### config.mk
export PLATFORM = ihp-sg13g2
export DESIGN_NAME = cmu_phi_mac_flat
export DESIGN_NICKNAME = d
export VERILOG_FILES = /design/src/rtl/cmu_phi_mac_if.sv /design/src/rtl/cmu_phi_mac.sv /design/src/flat_wrapper.sv
export SDC_FILE = /design/constraint.sdc
export NUM_CORES = 2
export LEC_CHECK = 0
export BUFFER_PORTS_ARGS = -buffer_cell sg13g2_buf_2
export CORE_ASPECT_RATIO = 1.4
export CORE_UTILIZATION = 45
export CTS_CLUSTER_DIAMETER = 80
export DETAILED_ROUTE_END_ITERATION = 7
export GPL_TIMING_DRIVEN = 0
export PLACE_DENSITY = 0.72
export SLEW_MARGIN = 0
export SYNTH_ARGS = -nofsm -noshare
export SYNTH_HDL_FRONTEND = slang
export SYNTH_SLANG_ARGS = --single-unit
### constraint.sdc
create_clock -name clk -period 27.3 [get_ports clk]
set_input_delay 5.46 -clock clk [delete_from_list [all_inputs] [get_ports clk]]
set_output_delay 5.46 -clock clk [all_outputs]
set_load 0.02 [all_outputs]
### src/rtl/cmu_phi_mac_if.sv
// Bundle between the phi MAC, its requester and the shared fp adder/multiplier.
// master = requester plus arithmetic units, slave = the MAC sequencer.
interface cmu_phi_mac_if #(
    parameter int unsigned DBL_WIDTH = 64,
    parameter int unsigned N_TERMS   = 4
);
    localparam int unsigned VW = N_TERMS * DBL_WIDTH;

    logic                 start;
    logic                 busy;
    logic [DBL_WIDTH-1:0] base;
    logic [VW-1:0]        coef;
    logic [VW-1:0]        p;
    logic [VW-1:0]        q;
    logic [N_TERMS-1:0]   preadd_mask;
    logic [DBL_WIDTH-1:0] a;
    logic                 valid_out;
    logic                 timeout_err;

    logic                 add_valid;
    logic [DBL_WIDTH-1:0] add_a;
    logic [DBL_WIDTH-1:0] add_b;
    logic                 add_finish;
    logic [DBL_WIDTH-1:0] add_result;

    logic                 mul_valid;
    logic [DBL_WIDTH-1:0] mul_a;
    logic [DBL_WIDTH-1:0] mul_b;
    logic                 mul_finish;
    logic [DBL_WIDTH-1:0] mul_result;

    modport master (
        output start, base, coef, p, q, preadd_mask,
        input  busy, a, valid_out, timeout_err,
        input  add_valid, add_a, add_b, mul_valid, mul_a, mul_b,
        output add_finish, add_result, mul_finish, mul_result
    );

    modport slave (
        input  start, base, coef, p, q, preadd_mask,
        output busy, a, valid_out, timeout_err,
        output add_valid, add_a, add_b, mul_valid, mul_a, mul_b,
        input  add_finish, add_result, mul_finish, mul_result
    );
endinterface

### src/rtl/cmu_phi_mac.sv
// Sequencer computing a = base + sum(coef_k * t_k) on one shared fp adder and
// one fp multiplier, t_k = p_k (+ q_k when preadd_mask[k]); terms run in order.
module cmu_phi_mac #(
    parameter int unsigned DBL_WIDTH = 64,
    parameter int unsigned N_TERMS   = 4,
    parameter int unsigned TIMEOUT   = 64
) (
    input  logic         clk,
    input  logic         rst,
    cmu_phi_mac_if.slave bus_s
);
    localparam int unsigned VW = N_TERMS * DBL_WIDTH;
    localparam int unsigned KW = (N_TERMS > 1) ? $clog2(N_TERMS) : 1;
    localparam int unsigned CW = $clog2(TIMEOUT + 1);
    localparam logic [KW-1:0] K_LAST = KW'(N_TERMS - 1);
    localparam logic [CW-1:0] C_LAST = CW'(TIMEOUT - 1);

    typedef enum logic [2:0] {S_IDLE, S_PRE, S_MUL, S_ACC, S_DONE} state_e;

    state_e               state_q, state_d;
    logic [KW-1:0]        k_q, k_d, j;
    logic [CW-1:0]        cnt_q, cnt_d;
    logic [VW-1:0]        coef_q, p_q, q_q, coef_s, p_s, q_s;
    logic [N_TERMS-1:0]   mask_q, mask_s;
    logic [DBL_WIDTH-1:0] acc_q, acc_d, a_q, a_d;
    logic [DBL_WIDTH-1:0] add_a_q, add_a_d, add_b_q, add_b_d;
    logic [DBL_WIDTH-1:0] mul_a_q, mul_a_d, mul_b_q, mul_b_d;
    logic                 valid_q, valid_d, terr_q, terr_d, busy_q, busy_d;
    logic                 add_go_q, add_go_d, mul_go_q, mul_go_d;
    logic                 take, waiting, fin, issue;

    // Operands come from the live inputs on the accepting cycle, latched copies afterwards.
    assign take    = (state_q == S_IDLE) && bus_s.start;
    assign coef_s  = take ? bus_s.coef        : coef_q;
    assign p_s     = take ? bus_s.p           : p_q;
    assign q_s     = take ? bus_s.q           : q_q;
    assign mask_s  = take ? bus_s.preadd_mask : mask_q;
    assign waiting = (state_q == S_PRE) || (state_q == S_MUL) || (state_q == S_ACC);
    assign fin     = (state_q == S_MUL) ? bus_s.mul_finish : bus_s.add_finish;

    always_comb begin
        state_d  = state_q;
        k_d      = k_q;
        cnt_d    = cnt_q + CW'(1);
        acc_d    = acc_q;
        a_d      = a_q;
        valid_d  = 1'b0;
        terr_d   = 1'b0;
        add_go_d = 1'b0;
        mul_go_d = 1'b0;
        add_a_d  = add_a_q;
        add_b_d  = add_b_q;
        mul_a_d  = mul_a_q;
        mul_b_d  = mul_b_q;
        issue    = 1'b0;
        j        = k_q;
        busy_d   = 1'b0;

        case (state_q)
            S_IDLE: begin
                cnt_d = '0;
                if (take) begin
                    acc_d = bus_s.base;
                    j     = '0;
                    issue = 1'b1;
                end
            end
            S_PRE: if (fin) begin
                state_d  = S_MUL;
                cnt_d    = '0;
                mul_go_d = 1'b1;
                mul_a_d  = coef_s[k_q*DBL_WIDTH +: DBL_WIDTH];
                mul_b_d  = bus_s.add_result;
            end
            S_MUL: if (fin) begin
                state_d  = S_ACC;
                cnt_d    = '0;
                add_go_d = 1'b1;
                add_a_d  = acc_q;
                add_b_d  = bus_s.mul_result;
            end
            S_ACC: if (fin) begin
                acc_d = bus_s.add_result;
                if (k_q == K_LAST) begin
                    state_d = S_DONE;
                    a_d     = bus_s.add_result;
                    valid_d = 1'b1;
                end else begin
                    j     = k_q + KW'(1);
                    issue = 1'b1;
                end
            end
            S_DONE: begin
                state_d = S_IDLE;
                cnt_d   = '0;
            end
            default: state_d = S_IDLE;
        endcase

        // A finish on the last allowed cycle still wins over the abort.
        if (waiting && !fin && (cnt_q == C_LAST)) begin
            state_d = S_IDLE;
            terr_d  = 1'b1;
        end

        if (issue) begin
            k_d   = j;
            cnt_d = '0;
            if (mask_s[j]) begin
                state_d  = S_PRE;
                add_go_d = 1'b1;
                add_a_d  = p_s[j*DBL_WIDTH +: DBL_WIDTH];
                add_b_d  = q_s[j*DBL_WIDTH +: DBL_WIDTH];
            end else begin
                state_d  = S_MUL;
                mul_go_d = 1'b1;
                mul_a_d  = coef_s[j*DBL_WIDTH +: DBL_WIDTH];
                mul_b_d  = p_s[j*DBL_WIDTH +: DBL_WIDTH];
            end
        end

        // busy falls together with the valid_out pulse, so the DONE cycle reads idle.
        busy_d = (state_d == S_PRE) || (state_d == S_MUL) || (state_d == S_ACC);
    end

    always_ff @(posedge clk or posedge rst) begin
        if (rst) begin
            state_q  <= S_IDLE;
            k_q      <= '0;
            cnt_q    <= '0;
            coef_q   <= '0;
            p_q      <= '0;
            q_q      <= '0;
            mask_q   <= '0;
            acc_q    <= '0;
            a_q      <= '0;
            valid_q  <= 1'b0;
            terr_q   <= 1'b0;
            busy_q   <= 1'b0;
            add_go_q <= 1'b0;
            mul_go_q <= 1'b0;
            add_a_q  <= '0;
            add_b_q  <= '0;
            mul_a_q  <= '0;
            mul_b_q  <= '0;
        end else begin
            state_q  <= state_d;
            k_q      <= k_d;
            cnt_q    <= cnt_d;
            acc_q    <= acc_d;
            a_q      <= a_d;
            valid_q  <= valid_d;
            terr_q   <= terr_d;
            busy_q   <= busy_d;
            add_go_q <= add_go_d;
            mul_go_q <= mul_go_d;
            add_a_q  <= add_a_d;
            add_b_q  <= add_b_d;
            mul_a_q  <= mul_a_d;
            mul_b_q  <= mul_b_d;
            if (take) begin
                coef_q <= bus_s.coef;
                p_q    <= bus_s.p;
                q_q    <= bus_s.q;
                mask_q <= bus_s.preadd_mask;
            end
        end
    end

    assign bus_s.busy        = busy_q;
    assign bus_s.a           = a_q;
    assign bus_s.valid_out   = valid_q;
    assign bus_s.timeout_err = terr_q;
    assign bus_s.add_valid   = add_go_q;
    assign bus_s.add_a       = add_a_q;
    assign bus_s.add_b       = add_b_q;
    assign bus_s.mul_valid   = mul_go_q;
    assign bus_s.mul_a       = mul_a_q;
    assign bus_s.mul_b       = mul_b_q;
endmodule

### src/flat_wrapper.sv
// flat-port wrapper written by rule: the top's interface ports become plain ports
module cmu_phi_mac_flat 
#(
    parameter int unsigned DBL_WIDTH = 64,
    parameter int unsigned N_TERMS   = 4,
    parameter int unsigned TIMEOUT   = 64
)
  (clk, rst, bus_s_start, bus_s_base, bus_s_coef, bus_s_p, bus_s_q, bus_s_preadd_mask, bus_s_busy, bus_s_a, bus_s_valid_out, bus_s_timeout_err, bus_s_add_valid, bus_s_add_a, bus_s_add_b, bus_s_mul_valid, bus_s_mul_a, bus_s_mul_b, bus_s_add_finish, bus_s_add_result, bus_s_mul_finish, bus_s_mul_result);
  cmu_phi_mac_if #(.DBL_WIDTH(DBL_WIDTH), .N_TERMS(N_TERMS)) bus_s_i ();
  input  logic clk;
  input  logic rst;
  input wire logic [$bits(bus_s_i.start)-1:0] bus_s_start;
  input wire logic [$bits(bus_s_i.base)-1:0] bus_s_base;
  input wire logic [$bits(bus_s_i.coef)-1:0] bus_s_coef;
  input wire logic [$bits(bus_s_i.p)-1:0] bus_s_p;
  input wire logic [$bits(bus_s_i.q)-1:0] bus_s_q;
  input wire logic [$bits(bus_s_i.preadd_mask)-1:0] bus_s_preadd_mask;
  output wire logic [$bits(bus_s_i.busy)-1:0] bus_s_busy;
  output wire logic [$bits(bus_s_i.a)-1:0] bus_s_a;
  output wire logic [$bits(bus_s_i.valid_out)-1:0] bus_s_valid_out;
  output wire logic [$bits(bus_s_i.timeout_err)-1:0] bus_s_timeout_err;
  output wire logic [$bits(bus_s_i.add_valid)-1:0] bus_s_add_valid;
  output wire logic [$bits(bus_s_i.add_a)-1:0] bus_s_add_a;
  output wire logic [$bits(bus_s_i.add_b)-1:0] bus_s_add_b;
  output wire logic [$bits(bus_s_i.mul_valid)-1:0] bus_s_mul_valid;
  output wire logic [$bits(bus_s_i.mul_a)-1:0] bus_s_mul_a;
  output wire logic [$bits(bus_s_i.mul_b)-1:0] bus_s_mul_b;
  input wire logic [$bits(bus_s_i.add_finish)-1:0] bus_s_add_finish;
  input wire logic [$bits(bus_s_i.add_result)-1:0] bus_s_add_result;
  input wire logic [$bits(bus_s_i.mul_finish)-1:0] bus_s_mul_finish;
  input wire logic [$bits(bus_s_i.mul_result)-1:0] bus_s_mul_result;
  assign bus_s_i.start = bus_s_start;
  assign bus_s_i.base = bus_s_base;
  assign bus_s_i.coef = bus_s_coef;
  assign bus_s_i.p = bus_s_p;
  assign bus_s_i.q = bus_s_q;
  assign bus_s_i.preadd_mask = bus_s_preadd_mask;
  assign bus_s_busy = bus_s_i.busy;
  assign bus_s_a = bus_s_i.a;
  assign bus_s_valid_out = bus_s_i.valid_out;
  assign bus_s_timeout_err = bus_s_i.timeout_err;
  assign bus_s_add_valid = bus_s_i.add_valid;
  assign bus_s_add_a = bus_s_i.add_a;
  assign bus_s_add_b = bus_s_i.add_b;
  assign bus_s_mul_valid = bus_s_i.mul_valid;
  assign bus_s_mul_a = bus_s_i.mul_a;
  assign bus_s_mul_b = bus_s_i.mul_b;
  assign bus_s_i.add_finish = bus_s_add_finish;
  assign bus_s_i.add_result = bus_s_add_result;
  assign bus_s_i.mul_finish = bus_s_mul_finish;
  assign bus_s_i.mul_result = bus_s_mul_result;
  cmu_phi_mac #(.DBL_WIDTH(DBL_WIDTH), .N_TERMS(N_TERMS), .TIMEOUT(TIMEOUT)) u_core (.clk(clk), .rst(rst), .bus_s(bus_s_i));
endmodule
==> results.cfg <==
[critical_path]
cpPeakStageDelay_ps = 420
start_kind = input port
r2r-start = u_core.state_q[1]
worstPathCellList = buf_2 -> nor2b_1 -> and2_1 -> buf_8 -> buf_16 -> buf_16 -> buf_16 -> buf_16 -> buf_1 -> buf_8 -> buf_1 -> buf_8 -> buf_1 -> buf_8 -> buf_1 -> mux2_1
path_max_fanout = 8
worstReg2RegEnd = u_core.p_q[188]
cp.arrival_ps = 8420
crit_family = buffers and inverters
critical_path_class = input port to register
cp_slowest_cell = buf_1
r2r_cells = 17
end_kind = register
crit_required_ps = 27610
regToRegSetupSlack_ps = 23890
worst-path-buf-inv = 13

[floorplan]
io_pins = 1294
taps = 0
initial_core_util = 0.454
die_x_um = 446
rows = 151
coreArea_mm2 = 0.235
die-area_mm2 = 0.272
die-height_um = 611

[placement]
gp_congestion = 0.688
dp_hpwl_um = 286000
numPortBuffers = 1293
dpl_cell_area_mm2 = 0.122
dp_cells = 6451

[clocking]
cts_buffers = 199
cts.sinks = 1172
htreeDepth = 5
clockRootBuffer = buf_16
cts_hold_buf = 0
clk_path_buf_depth = 4
ctsResizeCount = 0
clk_pin_slew_ps = 20
worstSkewPairLatency_ps = 430
tritoncts = built
cts_setup_buffers = 0

[power]
p_per_area_mw_per_mm2 = 65.1
p_leak_nw = 7590
peakVddDrop_v = 0.00160

[yosys]
synth.cell_area_mm2 = 0.107
synth_top_area_frac = 0.539
synth.area.top_cells = dfrbpq_1 (54%), mux2_1 (19%), mux4_1 (4.6%)
ys_types = 38
postSynthAreaPerCell_um2 = 23.2
synth_comb_area_leader = multiplexers
ys_seq_area_frac = 0.539
synth_warnings = 1
synth_nets = 5569
synth_top_area_cell = dfrbpq_1
synth-seq-cells = 1172
synth_compound_area_frac = 0.0711
synthXorXnorAreaFrac = 0.000954
synth-simple-area-share = 0.0796
synthMuxAreaShare = 0.244
synthCells = 4600

[cells_and_area]
syn2layout_area_growth_pct = 23.9
layout-drive-gt1-share = 0.301
fin_nets = 7621
fin_area_mm2 = 0.132
finalNonFillerCells = 6670
antenna_cells = 0
finalCoreUtilization = 0.563

[global_routing]
grt_usage = 0.158
grt_pass1_wl_um = 464000
grt_pass1_vias = 48100
grt_overflow = 0
antenna_found_initial = 9
grt_max_degree = 17

[sta]
clock.fmax_mhz = 123
finalSetupTns_ps = 0
slew_headroom = 0.769
hold_viol_final = 0
worstMarginPinSlew_ps = 580
finalSetupViolations = 0
fin_crit_ps = 8110
rsz0062_at_grt = false
drv_fanout = 1
min_period_over_period = 0.297
fin_worst_skew_ps = 9.95
slew_violations = 0

[run]
drv_cap = 0

[min_path]
hold_class = register to register
whs_path_depth = 1
hp-start = u_core.cnt_q[6]
hold_end = u_core.bus_s.timeout_err

[routing]
dr_total_vias = 47300
drt_pass1_iterations = 5
antenna_left = 0
routed_wl_um = 347000
route.detailed.drc = 0
routedWlPerCell_um = 52.0
wl_metal3_um = 156000
wl_metal4_um = 20300
vias_per_cell = 7.09
metal2Wirelength_um = 169000
first_iter_violations = 3687

[outcome]
violations = max-fanout violations
status = finished with violations
-- worst max-delay path by stage --
stage / from / depth (start not counted) / end
global route: bus_s_start / 16 / u_core.p_q[188]
global placement: rst / 2 / u_core.bus_s.a[45]
detailed placement: bus_s_start / 16 / u_core.p_q[193]
floorplan: rst / 1 / u_core.acc_q[0]
finish: bus_s_start / 16 / u_core.p_q[188]
CTS: bus_s_start / 16 / u_core.p_q[195]
-- per-stage QoR --
step	worst slack, ps	hold slack [ps]	total power [mW]
2_1_floorplan	2020	272	5.97
3_5_place_dp	18720	294	6.83
4_1_cts	19260	303	8.54
3_3_place_gp	-6930	287	6.93
5_1_grt	19090	313	8.89
6_report	19190	300	8.59
-- cells in the final DEF, fill, tap and decap left out, types with 130 or more instances in the layout --
master | Yosys | layout
buf_1 | 76 | 634
nor2_1 | 579 | 579
o21ai_1 | 261 | 261
nand2b_1 | 200 | 200
a21oi_1 | 347 | 347
a22oi_1 | 130 | 130
buf_16 | 27 | 237
dfrbpq_1 | 1172 | 1172
buf_2 | 80 | 1373
mux2_1 | 1090 | 1090
buf_8 | 154 | 157
-- layer usage --
layer,track usage,vias to the layer above,share of wire
Metal4,0.0130,61,0.059
Metal5,0.00133,-,0.0034
Metal2,0.373,23500,0.49
Metal3,0.255,2038,0.45
Metal1,-,21700,-
-- synthesized netlist by cell type --
library cell	n
a21o_1	1
a21oi_1	347
a21oi_2	42
a221oi_1	2
a22oi_1	130
and2_1	74
and4_1	1
buf_1	76
buf_16	27
buf_2	80
buf_4	54
buf_8	154
dfrbpq_1	1172
inv_1	6
inv_4	1
mux2_1	1090
mux2_2	66
mux4_1	128
nand2_1	14
nand2b_1	200
nand3_1	4
nand3b_1	1
nand4_1	1
nor2_1	579
nor2_2	2
nor2b_1	4
nor2b_2	1
nor3_1	2
nor3_2	1
nor4_1	1
nor4_2	66
o21ai_1	261
or2_1	2
or2_2	1
or3_1	1
or3_2	1
xnor2_1	5
xor2_1	2
-- cells by family (layout without fill, tap and decap cells) --
family	Yosys count	in the layout
flip-flops	1172	1172
AND/OR/NAND/NOR	956	956
multiplexers	1284	1284
XOR/XNOR	7	7
AO/OA/AOI/OAI	783	783
buffers and inverters	398	2468
-- sequential cells by signal, indices dropped and copies added, names as in the netlist, 3 cells and up --
| register | flops |
|---|---|
| u_core.bus_s.add_a | 64 |
| u_core.p_q | 256 |
| u_core.mask_q | 4 |
| u_core.acc_q | 64 |
| u_core.q_q | 256 |
| u_core.bus_s.mul_b | 64 |
| u_core.coef_q | 256 |
| u_core.cnt_q | 7 |
| u_core.bus_s.mul_a | 64 |
| u_core.state_q | 3 |
| u_core.bus_s.add_b | 64 |
| u_core.bus_s.a | 64 |
-- where the power goes --
group | internal, mW | switching [mW]
sequential | 3.49 | 0.246
clock | 1.13 | 0.568
combinational | 1.52 | 1.63
-- area by class of cell --
class                   count  area, um^2
plain buffers             391        6920
clock buffers             213        9600
clock inverters             6        45.4
fillers                 11800      103000
inverters                   7        43.5
multi-input cells        3030       42100
flip-flops and latches   1172       57400
repair buffers           1851       15800
(Power assumes the default switching activity.)
